**config.mk**
```make
export PLATFORM = ihp-sg13g2
export DESIGN_NAME = tx_hs_serializer
export DESIGN_NICKNAME = d
export VERILOG_FILES = /design/src/rtl/mipi_dphy_pkg.sv /design/src/rtl/tx_hs_pair_shifter.sv /design/src/rtl/tx_hs_serializer.sv
export SDC_FILE = /design/constraint.sdc
export NUM_CORES = 1
export LEC_CHECK = 0
export BUFFER_PORTS_ARGS = -buffer_cell sg13g2_buf_2
export CELL_PAD_IN_SITES_DETAIL_PLACEMENT = 0
export CELL_PAD_IN_SITES_GLOBAL_PLACEMENT = 2
export CORE_ASPECT_RATIO = 0.8
export CORE_UTILIZATION = 33
export CTS_CLUSTER_DIAMETER = 30
export DETAILED_ROUTE_END_ITERATION = 10
export PLACE_DENSITY_LB_ADDON = 0.1
export SETUP_SLACK_MARGIN = 0.4
export SLEW_MARGIN = 5
export SYNTH_ARGS = -nofsm -noshare
export SYNTH_HDL_FRONTEND = slang
export SYNTH_SLANG_ARGS = --single-unit
```
**constraint.sdc**
```tcl
create_clock -name TxDDRClkHS -period 0.9 [get_ports TxDDRClkHS]
set_input_delay 0.135 -clock TxDDRClkHS [delete_from_list [all_inputs] [get_ports TxDDRClkHS]]
set_output_delay 0.135 -clock TxDDRClkHS [all_outputs]
set_load 0.1 [all_outputs]
```
**src/rtl/mipi_dphy_pkg.sv**
```systemverilog
// rtl/mipi_dphy_pkg.sv - shared types and constants for the D-PHY HS transmit path
package mipi_dphy_pkg;

  typedef enum logic [1:0] {
    HS_IDLE  = 2'd0,
    HS_SYNC  = 2'd1,
    HS_DATA  = 2'd2,
    HS_TRAIL = 2'd3
  } hs_state_e;

  localparam logic [7:0] SYNC_BYTE_DEFAULT = 8'hB8;
  localparam int         BEAT_W            = 2;
  localparam int         TRAIL_CNT_W       = 4;

endpackage

```
**src/rtl/tx_hs_pair_shifter.sv**
```systemverilog
// rtl/tx_hs_pair_shifter.sv - 8-bit load / shift-by-2 register presenting the current bit pair
module tx_hs_pair_shifter (
  input  logic       TxDDRClkHS,
  input  logic       TxRst,
  input  logic       en,
  input  logic       load,
  input  logic [7:0] load_data,
  input  logic       shift,
  output logic [1:0] pair
);

  logic [7:0] sr;

  always_ff @(posedge TxDDRClkHS or posedge TxRst) begin
    if (TxRst) begin
      sr <= '0;
    end else if (en) begin
      if (load) begin
        sr <= load_data;
      end else if (shift) begin
        sr <= {2'b00, sr[7:2]};
      end
    end
  end

  assign pair = sr[1:0];

endmodule

```
**src/rtl/tx_hs_serializer.sv**
```systemverilog
// rtl/tx_hs_serializer.sv - PPI byte to DDR bit-pair serializer with sync leader and HS trail
module tx_hs_serializer
  import mipi_dphy_pkg::*;
#(
  parameter int         TRAIL_CYCLES = 4,
  parameter logic [7:0] SYNC_BYTE    = SYNC_BYTE_DEFAULT
) (
  input  logic       TxDDRClkHS,
  input  logic       TxRst,
  input  logic       ser_en,
  input  logic       TxRequestHS,
  input  logic [7:0] TxDataHS,
  output logic       TxReadyHS,
  output logic       Serial_B1,
  output logic       Serial_B2,
  output logic       hs_active
);

  localparam logic [TRAIL_CNT_W-1:0] TRAIL_LAST = TRAIL_CNT_W'(TRAIL_CYCLES);

  hs_state_e               state_q, state_d;
  logic [BEAT_W-1:0]       beat_q, beat_d;
  logic [TRAIL_CNT_W-1:0]  trail_q, trail_d;
  logic                    act_d;
  logic                    sh_load, sh_shift;
  logic [7:0]              sh_data;
  logic [1:0]              pair;

  // The shifter register doubles as the output register: trail and idle
  // levels are loaded into it so Serial_B1/B2 always come straight from flops.
  tx_hs_pair_shifter u_shifter (
    .TxDDRClkHS (TxDDRClkHS),
    .TxRst      (TxRst),
    .en         (ser_en),
    .load       (sh_load),
    .load_data  (sh_data),
    .shift      (sh_shift),
    .pair       (pair)
  );

  assign Serial_B1 = pair[0];
  assign Serial_B2 = pair[1];

  always_ff @(posedge TxDDRClkHS or posedge TxRst) begin
    if (TxRst) begin
      state_q   <= HS_IDLE;
      beat_q    <= '0;
      trail_q   <= '0;
      hs_active <= 1'b0;
    end else if (ser_en) begin
      state_q   <= state_d;
      beat_q    <= beat_d;
      trail_q   <= trail_d;
      hs_active <= act_d;
    end
  end

  always_comb begin
    state_d   = state_q;
    beat_d    = beat_q;
    trail_d   = trail_q;
    act_d     = hs_active;
    sh_load   = 1'b0;
    sh_shift  = 1'b0;
    sh_data   = 8'h00;
    TxReadyHS = ser_en && (state_q == HS_SYNC || state_q == HS_DATA) && (beat_q == 2'd3);

    case (state_q)
      HS_IDLE: begin
        act_d = 1'b0;
        if (TxRequestHS) begin
          state_d = HS_SYNC;
          beat_d  = '0;
          act_d   = 1'b1;
          sh_load = 1'b1;
          sh_data = SYNC_BYTE;
        end
      end
      HS_SYNC, HS_DATA: begin
        if (beat_q != 2'd3) begin
          beat_d   = beat_q + 2'd1;
          sh_shift = 1'b1;
        end else if (TxRequestHS) begin
          state_d = HS_DATA;
          beat_d  = '0;
          sh_load = 1'b1;
          sh_data = TxDataHS;
        end else begin
          // Trail level is the complement of the final bit on the wire.
          state_d = HS_TRAIL;
          beat_d  = '0;
          trail_d = TRAIL_CNT_W'(1);
          sh_load = 1'b1;
          sh_data = {8{~Serial_B2}};
        end
      end
      HS_TRAIL: begin
        if (trail_q >= TRAIL_LAST) begin
          state_d = HS_IDLE;
          trail_d = '0;
          act_d   = 1'b0;
          sh_load = 1'b1;
          sh_data = 8'h00;
        end else begin
          trail_d = trail_q + TRAIL_CNT_W'(1);
        end
      end
      default: begin
        state_d = HS_IDLE;
      end
    endcase
  end

endmodule

```
# ---- Yosys cells after proc, flatten, opt, wreduce, memory -nomap -nowiden
# Index checks and enable logic that the tools add are counted.
dict set report classes {
  add_sub_neg 2
  magnitude_cmp 1
  n_eq_ne 9
  mux 26
  bitwise_logic 1
  n_reduce_logical 14
}
# op n
set ops {}
lappend ops {{8-bit 2-to-1 mux} 5}
lappend ops {{8-bit one-hot mux with 3 select lines} 1}
lappend ops {{4-bit 2-to-1 mux} 3}
lappend ops {{2-bit 2-to-1 mux} 5}
lappend ops {{2-bit inequality test, second input constant} 5}
lappend ops {{4-bit one-hot mux with 2 select lines} 1}
lappend ops {{4-bit AND reduction} 2}
lappend ops {{2-bit nonzero test} 4}
lappend ops {{1-bit 2-to-1 mux} 7}
lappend ops {{2-bit equality test, second input constant} 3}
lappend ops {{2-bit one-hot mux with 3 select lines} 1}
lappend ops {{3-bit AND reduction} 2}
lappend ops {{4-bit by 1-bit adder with 4-bit output, second input constant} 1}
lappend ops {{4-bit by 3-bit greater-or-equal comparator with 1-bit output, second input constant} 1}
lappend ops {{2-bit one-hot mux with 2 select lines} 1}
lappend ops {{1-bit one-hot mux with 3 select lines} 1}
lappend ops {{2-bit by 1-bit adder with 2-bit output, second input constant} 1}
lappend ops {{2-bit by 1-bit equality test with 1-bit output, second input constant} 1}
lappend ops {{1-bit logical AND} 2}
lappend ops {{2-bit zero test} 1}
lappend ops {{1-bit one-hot mux with 2 select lines} 1}
lappend ops {{2-bit AND reduction} 1}
lappend ops {{2-bit OR reduction} 1}
lappend ops {{1-bit logical OR} 1}
lappend ops {{1-bit NOT} 1}
dict set report totals {
  ff_bits 17
  input_bits 12
  output_inout_bits 4
  elab_cells 58
}

# ---- Longest topological paths before layout
# Gate-level depths: netlist (run 1).
dict set report logic_depth {
  depth_word 5
  ltp_mapped 7
  mapped_depth_nobuf 5
}

# ---- Cells and area by module
# Synthesis (run 1) repeated with hierarchy kept, for this count alone.
dict set report hier_totals {
  hier_cells 140
  hier_area_um2 1955.7
}
# module instances cells_per_inst area_each_um2 seq_area_each_um2
set by_module_without_submodules {}
lappend by_module_without_submodules {tx_hs_serializer 1 91 1208.3 391.9}
lappend by_module_without_submodules {tx_hs_pair_shifter 1 49 747.4 391.9}

# ---- Least setup slack after synthesis (run 1)
# OpenSTA, ideal clock, no wires.
dict set report synth_timing {
  path_kind {register to output}
  from {reg state_q[1]}
  to {out TxReadyHS}
  arrival_ps 1227
  required_ps 765
  slack_ps -462
  stages_incl_launch_ff 7
  path_buffers 3
  path_cell_list {dfrbpq_1 > buf_16 > or3_1 > nand3_1 > buf_4 > buf_8 > nor2_1}
}
dict set report synth_via {
  elab_chain_cells 4
  word_cells_on_any_way 5
  cone_classes {2 x eq/ne; 3 x reduce/logical}
}
# element line
set synth_lines {}
lappend synth_lines {{from (decl)} tx_hs_serializer.sv:21} ;# hs_state_e state_q, state_d;
lappend synth_lines {{from (signal assigned)} tx_hs_serializer.sv:51} ;# state_q <= state_d;
lappend synth_lines {{2-bit by 1-bit equality test with 1-bit output / 2-bit equality test (equally long branches)} tx_hs_serializer.sv:66} ;# TxReadyHS = ser_en && (state_q == HS_SYNC || state_q == HS_DATA) && (beat_q == 2'd3);
lappend synth_lines {{1-bit logical OR (*)} tx_hs_serializer.sv:66}
lappend synth_lines {{1-bit logical AND (*) (2 in a row)} tx_hs_serializer.sv:66}
lappend synth_lines {{to (decl)} tx_hs_serializer.sv:13} ;# output logic TxReadyHS,
# Mark *: on every way between the ends. The rest lies on a longest branch, timed or not.

# ---- Final worst setup path (run 1)
# Same ends and word-level chain as after synthesis.

==> impl_results.md, run 1 <==
* 1st-pass router iterations at 4
* Worst-Margin Slew at roughly 0.17 ns
* Commonest non-fill, non-tap cell in the layout: buf_1
* Pwr per Cell Area at around 1400 mW/mm^2
* Total track usage at under 10%
* Worst slew margin at approximately 93%
* Register area at approximately 800 um^2
* Synth Cell Area at roughly 0.0019 mm^2
* Clock Tree Buf Depth at 2
* I/O pins at 16
* Row count at 17
* Worst path required time at about 0.76 ns
* IO Port Bufs at 15
* Most frequent cells in the layout: buf_1, buf_2, a21oi_1
* Drt total wl at approximately 4100 um
* Startpoint types: flip-flop
* Hold Crit Class: in -> async
* CTS tree: done
* Cells after synthesis at between 100 and 150
* # clock sinks at 16
* Vias/cell at between 5 and 6
* Pwr Total at about 0.0037 W
* Synth Flop Type: dfrbpq_1
* Achievable frequency at 876 MHz
* Worst hold margin at around 0.21 ns
* Hold Vio Cnt, Final at 0
* # diodes at 0
* Largest net degree at the start of global routing at 9
* Yosys reg bits at 16
* Area of the multi-input gates at ~940 um^2
* Vias at ~1.0k
* Critical Path Sink Type: primary output
* DIE WIDTH at around 120 um
* Per-cell routed wire length at approximately 22 um
* Detail Placement HPWL at just under 3000 um
* Final RePlAce weighted congestion at 0.473
* Setup skew after layout at between 0.0007 and 0.0008 ns
* Iter 0 DRT Violations at 66
* Final setup margin at -0.242 ns
* CP Class: reg -> out
* Initial antenna violation count at 0
* Tapcells at 0
* Clk slew on worst S/H paths at about 0.04 ns
* Unrepaired setup endpoints after global routing: yes
* Setup TNS at -1.45 ns
* H-tree depth at 2
* TritonCTS Buffers at 5
* Clock Tree Root: buf_4
* Starting Density at around a third
* Die Y at just over 100 um
* Minimum clock period at about 1.1 ns
* Worst EP arrival at a little over 1 ns
* Full die area at between 0.01 and 0.015 mm^2
* First-pass GRT wire length at 6380 um
* Syn nets at between 100 and 150
* Worst slack, placed at -0.0772 ns
* Synth-to-Final Area Change at 44.7%
* Fill cells at 321
* Critical Path End: TxReadyHS
* Syn Area/Cell at about 15 um^2
* Share of layout cells above drive strength 1 at a little under two fifths
* Max-cap check violation count at 0
* Post-route DRC violation count at 0
* Vias in the first global route at around 1.1k
* Worst skew pair latency at about 0.18 ns
* Count of final setup violators at 12
* Worst Reg-to-Reg Cells at 9
* Failing checks: setup timing
* Ys Warns at 1
* Core Footprint at about 0.0054 mm^2
* Leakage Power at between 150 and 200 nW
* Critical path peak fanout at 5
* Seq/Total Area, Yosys at 41.7%
* Final #Nets at a little under 200
* Final period utilization at 127%
* Status: finished with violations
* FF-to-FF setup slack at -0.17 ns
* Final Max Slew Viols at 0
* CP Launch Point: state_q[1]$_DFFE_PP0P_
* Distinct cells, synth at 26
* RR Endpoint: u_shifter.sr[1]$_DFFE_PP0P_
* Utilization after layout at 50.4%
* Max-fanout violation count at 0
* Worst vdd ir at 9.79 mV
* Reg-to-reg startpoint: state_q[1]$_DFFE_PP0P_
* Gr ovfl total at 0
* Routed Antenna Nets at 0
-- how the worst min path moves through the flow --
stage / from / end / cells past startpoint
floorplan: u_shifter.sr[7]$_DFFE_PP0P_ / u_shifter.sr[7]$_DFFE_PP0P_ / 2
global route: TxRst / beat_q[0]$_DFFE_PP0P_ / 2
global placement: u_shifter.sr[5]$_DFFE_PP0P_ / u_shifter.sr[5]$_DFFE_PP0P_ / 2
detailed placement: u_shifter.sr[4]$_DFFE_PP0P_ / u_shifter.sr[4]$_DFFE_PP0P_ / 2
CTS: TxRst / beat_q[0]$_DFFE_PP0P_ / 2
finish: TxRst / beat_q[0]$_DFFE_PP0P_ / 2
-- cells by family after synthesis --
group           count (synthesis)  synth area share [%]
mux                             2                  1.93
flops                          16                  41.7
compound gates                 44                  25.2
buf+inv                        22                  12.8
simple gates                   38                  17.6
xor+xnor                        1                 0.772
-- Yosys cell counts (4+ instances only) --
library cell  count  area (um^2)
inv_1            12         65.3
a221oi_1          7          102
nor2_1            7         50.8
a21o_1            9          114
a21oi_1          16          145
dfrbpq_1         16          784
o21ai_1          10         90.7
nand2b_1          4         36.3
and2_1            4         36.3
nand2_1           8         58.1
nor3_1            6         54.4
-- power by group --
part | switching (W) | internal, W | total, W
clock | 0.000180 | 0.000241 | 0.000421
combinational | 0.000868 | 0.000896 | 0.00176
sequential | 0.000140 | 0.00139 | 0.00153
-- critical path, stage by stage, from the launching register on --
cell and delay [ns]:
dfrbpq_2 0.22, buf_1 0.09, xor2_1 0.17, nand2_2 0.12, nor2_2 0.11, buf_16 0.11
-- metrics by stage --
step,cells,cell area (um^2)
6_report,184,2720
2_1_floorplan,123,1900
5_1_grt,184,2720
3_5_place_dp,160,2160
4_1_cts,183,2590
3_3_place_gp,160,2160
-- registers in the layout, indices dropped and copies added (netlist names) --
name and cells:
beat_q 2, hs_active 1, state_q 2, trail_q 3
u_shifter.sr 8
-- layout make-up --
cell class                      instances  share of cell area, %
Clock buffer                            8                   3.47
Inverter                               12                   2.47
Multi-Input combinational cell         85                   34.5
Sequential cell                        16                   29.2
Timing Repair Buffer                   63                   30.4
-- per-layer routing --
layer	vias to the layer above	routed length, um	share of wire, %	GRT usage [%]
Metal1	562	-	-	-
Metal2	448	2050	50	10.5
Metal3	13	2000	49	8.53
Metal4	0	55	1.3	0
Metal5	-	0	0	0
-- repair_timing --
action,CTS,global route
gates cloned,0,0
pin swaps,14,14
setup buffers,15,1
setup endpoints to repair,20,20
resized for setup,33,20
hold buffers,0,0
Power figures use the tool's default switching activity.
==> run 2: changes to the inputs <==
CORE_MARGIN = 24   (was default)
==> run 2 against run 1 <==
  * The flow still finishes with violations (setup timing)
  * Critical endpoint unchanged
  * Fmax increased by 7.9%
  * Sequential share of layout area increased by 0.55 points
  * Worst setup slack improved by 0.084 ns
==> impl_results.md, run 2 (synthesized netlist as in run 1, its figures left out) <==
* Max-cap check violation count at 0
* Finished layout cell area at 0.00267 mm^2
* Largest stage delay on the critical path at 0.21 ns
* Iter 0 DRT Violations at 50
* Pwr per Cell Area at approximately 1400 mW/mm^2
* Utilization after layout at between 40% and 50%
* Startpoint types: flip-flop
* Synth-to-Final Area Change at 42.0%
* Worst vdd ir at roughly 6.5 mV
* Worst path required time at 0.76 ns
* Setup skew after layout at approximately 0.0020 ns
* Hold Crit Class: in -> async
* Max-fanout violation count at 0
* 1st-pass router iterations at 4
* Vias in the first global route at approximately 1.0k
* # diodes at 0
* Detail Placement HPWL at between 3000 and 4000 um
* Most frequent cells in the layout: buf_1, buf_2, a21oi_1
* CP max stage cell: dfrbpq_2
* Max reg flops at 8
* Critical path peak fanout at 5
* Row count at 17
* Commonest non-fill, non-tap cell in the layout: buf_1
* Worst-Margin Slew at 0.215 ns
* Per-cell routed wire length at between 20 and 25 um
* First-pass GRT wire length at 6660 um
* Vias/cell at between 5 and 6
* Routed Antenna Nets at 0
* CTS tree: done
* Die Y at between 100 and 150 um
* Clk slew on worst S/H paths at approximately 0.040 ns
* Core Footprint at 0.00540 mm^2
* Hold Buf Count CTS at 0
* Final RePlAce weighted congestion at between 0.4 and 0.5
* Regs by FF count: u_shifter.sr x8, trail_q x3
* TritonCTS Buffers at 5
* Worst slew margin at between 90% and 100%
* Starting Density at 34.8%
* CP Cell Sequence: or3_1, nand3_1, buf_4, nor2_2, buf_16
* Pwr Total at 0.00363 W
* Final period utilization at 118%
* CP Class: reg -> out
* Clock Tree Root: buf_4
* Share of layout cells above drive strength 1 at a little under a third
* Initial antenna violation count at 0
* Final setup margin at -0.158 ns
* Worst skew pair latency at about 0.19 ns
* Tapcells at 0
* Status: finished with violations
* Full die area at between 0.015 and 0.02 mm^2
* # clock sinks at 16
* Final Max Slew Viols at 0
* I/O pins at 16
* Vias at between 1k and 1.5k
* Clock Tree Buf Depth at 2
* Critical Path Sink Type: primary output
* Leakage Power at 188 nW
* DIE WIDTH at ~130 um
* Setup TNS at -1.58 ns
* Hold Vio Cnt, Final at 0
* Drt total wl at roughly 4200 um
* IO Port Bufs at 15
* Minimum clock period at about 1.1 ns
* Failing checks: setup timing
* Largest net degree at the start of global routing at 9
* H-tree depth at 2
* Placed cell areas at ~0.0022 mm^2
* Worst EP arrival at 0.92 ns
* Gr ovfl total at 0
* Post-route DRC violation count at 0
* CP Launch Point: state_q[0]$_DFFE_PP0P_
* Top reg by flops: u_shifter.sr
* Worst slack, placed at -0.0737 ns
* Final #Nets at 199
* Total track usage at 3.84%
* Achievable frequency at roughly 950 MHz
* Count of final setup violators at 17
* Reg-to-reg startpoint: state_q[0]$_DFFE_PP0P_
* Unrepaired setup endpoints after global routing: yes
-- run 2: path summary, 6_finish.rpt --
path,endpoint,slack (ns),cells after the start
max,TxReadyHS,-0.16,5
min,u_shifter.sr[7]$_DFFE_PP0P_,0.21,2
max reg2reg,state_q[0]$_DFFE_PP0P_,-0.15,8
min reg2reg,u_shifter.sr[5]$_DFFE_PP0P_,0.30,2
max in group asynchronous,beat_q[1]$_DFFE_PP0P_,0.51,3
min in group TxDDRClkHS,u_shifter.sr[6]$_DFFE_PP0P_,0.25,4
-- run 2: area by class of cell --
type	instances	area, um^2
repair buffers	67	784
flip-flops and latches	16	793
inverters	12	67.1
fillers	326	2730
clock buffers	7	87.1
multi-input cells	85	938
-- run 2: report_power, final --
| group | internal (W) | total, W | switching, W |
|---|---|---|---|
| combinational | 0.000835 | 0.00167 | 0.000831 |
| clock | 0.000229 | 0.000420 | 0.000191 |
| sequential | 0.00139 | 0.00155 | 0.000158 |
| total | 0.00245 | 0.00363 | 0.00118 |
-- run 2: repair_timing --
action | 4_1_cts | 5_1_grt
gates resized for setup | 24 | 17
pin swaps | 5 | 13
setup endpoints to repair | 20 | 20
setup buffers | 12 | 6
-- run 2: critical path, delay by kind of cell (launching register included) --
family | cells | cell delay, ns
DFF | 1 | 0.21
buffers and inverters | 2 | 0.22
and+or+nand+nor | 3 | 0.29
-- run 2: per-stage QoR --
stage | instances | hold WS [ns]
detailed placement | 162 | 0.283
CTS | 181 | 0.217
floorplan | 123 | 0.266
global placement | 162 | 0.286
finish | 187 | 0.214
global route | 187 | 0.215
-- run 2: routing by layer --
metal | vias to the layer above | wire length (um) | global-route usage (%)
Metal1 | 568 | - | -
Metal2 | 487 | 2300 | 9.47
Metal4 | 0 | 74 | 0
Metal5 | - | 0 | 0
Metal3 | 17 | 1860 | 6.21
==> run 3: changes to the inputs <==
CORE_UTILIZATION = 37   (was 33)
SETUP_SLACK_MARGIN = 0.5   (was 0.4)
clock period = 1.1 ns   (was 0.9 ns; I/O delays follow)
==> run 3 against run 2 <==
  * The flow now finishes without violations
  * First-iteration DRC count up 20%
  * Final area down 4.4%
  * Register-to-register slack better by 0.20 ns
  * Total power down 19%
  * Final cell count down 8.0%
  * Sequential share of layout area up 1.4 points
  * Core utilization up 3.5 points
  * Largest power group unchanged
==> impl_results.md, run 3 (synthesized netlist as in run 1, its figures left out) <==
* CP Class: reg -> out
* # clock sinks at 16
* Largest net degree at the start of global routing at 9
* Worst Reg-to-Reg Cells at 8
* Row count at 16
* Most frequent cells in the layout: buf_1, buf_2, a21oi_1
* Hold Vio Cnt, Final at 0
* Vias in the first global route at 1,068
* TritonCTS Buffers at 5
* DIE WIDTH at roughly 130 um
* Regs by FF count: u_shifter.sr x8, trail_q x3
* RR Endpoint: u_shifter.sr[1]$_DFFE_PP0P_
* Max reg flops at 8
* Full die area at between 0.01 and 0.015 mm^2
* Per-cell routed wire length at roughly 23 um
* Vias at just under 1k
* WL Metal2 at 2100 um
* Leakage Power at 160 nW
* Metal4 Wirelength at about 25 um
* Startpoint types: flip-flop
* P_int at between 0.0015 and 0.002 W
* Count of final setup violators at 0
* Clock power frac at a little over a tenth
* 1st-pass router iterations at 4
* Synth-to-Final Area Change at 35.8%
* Detail Placement HPWL at 2890 um
* Drt total wl at between 3000 and 4000 um
* Minimum clock period at between 1 and 1.5 ns
* Detail Route Metal3 WL at around 1800 um
* Die Y at ~110 um
* Clock Tree Buf Depth at 2
* NetSw at a little over 0.0009 W
* CP Cell Sequence: or3_1, nand3_1, buf_4, nor2_2, buf_16
* Worst skew pair latency at ~0.18 ns
* CP max stage cell: dfrbpq_2
* Routed Antenna Nets at 0
* Worst vdd ir at 10.3 mV
* Final #Nets at between 150 and 200
* Critical Path End: TxReadyHS
* Setup TNS at 0 ns
* Vias/cell at roughly 5.7
* Max-cap check violation count at 0
* Share of layout cells above drive strength 1 at between 30% and 40%
* Gr ovfl total at 0
* Status: finished, final reports clean
* Reg-to-reg startpoint: state_q[1]$_DFFE_PP0P_
* Final RePlAce weighted congestion at approximately 0.46
* Critical Path Sink Type: primary output
* Hold Buf Count CTS at 0
* Final period utilization at 97.7%
* First-pass GRT wire length at approximately 6200 um
* Sequential share of power at a little over two fifths
* Sw Share at a little under a third
* Clk slew on worst S/H paths at 0.04 ns
* H-tree depth at 2
* Worst slack, placed at 0.0969 ns
* Crit path buf inv count at 2
* Top reg by flops: u_shifter.sr
* CTS tree: done
* WP depth at 5
* Total track usage at around 3.9%
* I/O pins at 16
* Critical path peak fanout at 5
* Initial antenna violation count at 0
* Setup skew after layout at 0.00958 ns
* Worst slew margin at 91.0%
* Post-route DRC violation count at 0
* Unrepaired setup endpoints after global routing: yes
* Pwr Total at between 0.002 and 0.003 W
* Starting Density at 39.0%
* Worst path required time at 0.94 ns
* Worst-Margin Slew at ~0.23 ns
* Core Footprint at 0.00482 mm^2
* Crit path max-delay family: simple AND/OR/NAND/NOR gates
* Final Max Slew Viols at 0
* Commonest non-fill, non-tap cell in the layout: buf_1
* # diodes at 0
* FF-to-FF setup slack at roughly 0.050 ns
* Combinational share of power at 45.8%
* Clock Tree Root: buf_4
* Achievable frequency at about 930 MHz
* Largest stage delay on the critical path at between 0.2 and 0.25 ns
* Max-fanout violation count at 0
* Iter 0 DRT Violations at 60
* Tapcells at 0
* Pwr per Cell Area at ~1100 mW/mm^2
* Hold Crit Class: in -> async
* Utilization after layout at roughly 53%
* IO Port Bufs at 15
* Final setup margin at around 0.025 ns
* Worst EP arrival at 0.91 ns
* CP Launch Point: state_q[1]$_DFFE_PP0P_
## run 3: per-stage QoR
stage	hold WS, ns	instance area [um^2]	instances
after floorplan	0.266	1900	123
after global placement	0.287	2060	150
after detailed placement	0.283	2060	150
after CTS	0.207	2360	166
after global routing	0.212	2550	172
final	0.213	2550	172
## run 3: power groups by stage
stage / logic (W) / registers [W] / clock network [W]
detailed placement: 0.000925 / 0.00125 / 0
global placement: 0.000924 / 0.00125 / 0
CTS: 0.00116 / 0.00126 / 0.000326
finish: 0.00134 / 0.00127 / 0.000320
floorplan: 0.000658 / 0.00137 / 0
global route: 0.00145 / 0.00129 / 0.000351
## run 3: how the worst min path moves through the flow
stage | start | end | slack (ns) | cells after the start
after floorplan | u_shifter.sr[7]$_DFFE_PP0P_ | u_shifter.sr[7]$_DFFE_PP0P_ | 0.27 | 2
after global placement | u_shifter.sr[7]$_DFFE_PP0P_ | u_shifter.sr[7]$_DFFE_PP0P_ | 0.29 | 2
after detailed placement | u_shifter.sr[7]$_DFFE_PP0P_ | u_shifter.sr[7]$_DFFE_PP0P_ | 0.28 | 2
after CTS | TxRst | state_q[1]$_DFFE_PP0P_ | 0.21 | 2
after global routing | TxRst | state_q[1]$_DFFE_PP0P_ | 0.21 | 2
final | TxRst | state_q[1]$_DFFE_PP0P_ | 0.21 | 2
## run 3: metal layers
layer / global-route usage [%] / up-vias / share of wire, %
Metal1: - / 535 / -
Metal2: 9.09 / 435 / 54
Metal3: 6.70 / 6 / 46
Metal4: 0 / 0 / 0.64
Metal5: 0 / - / 0
## run 3: what timing repair did
item,CTS,global route
resized for setup,23,18
cloned,0,0
setup endpoints to repair,20,20
setup buffers,10,6
hold endpoints to repair,0,0
pin swaps,6,13
## run 3: layout make-up
class / instances / area [um^2]
fill: 277 / 2270
multi-input combinational: 85 / 911
sequential: 16 / 793
timing repair buffer: 53 / 702
clock buffer: 6 / 79.8
inverter: 12 / 67.1
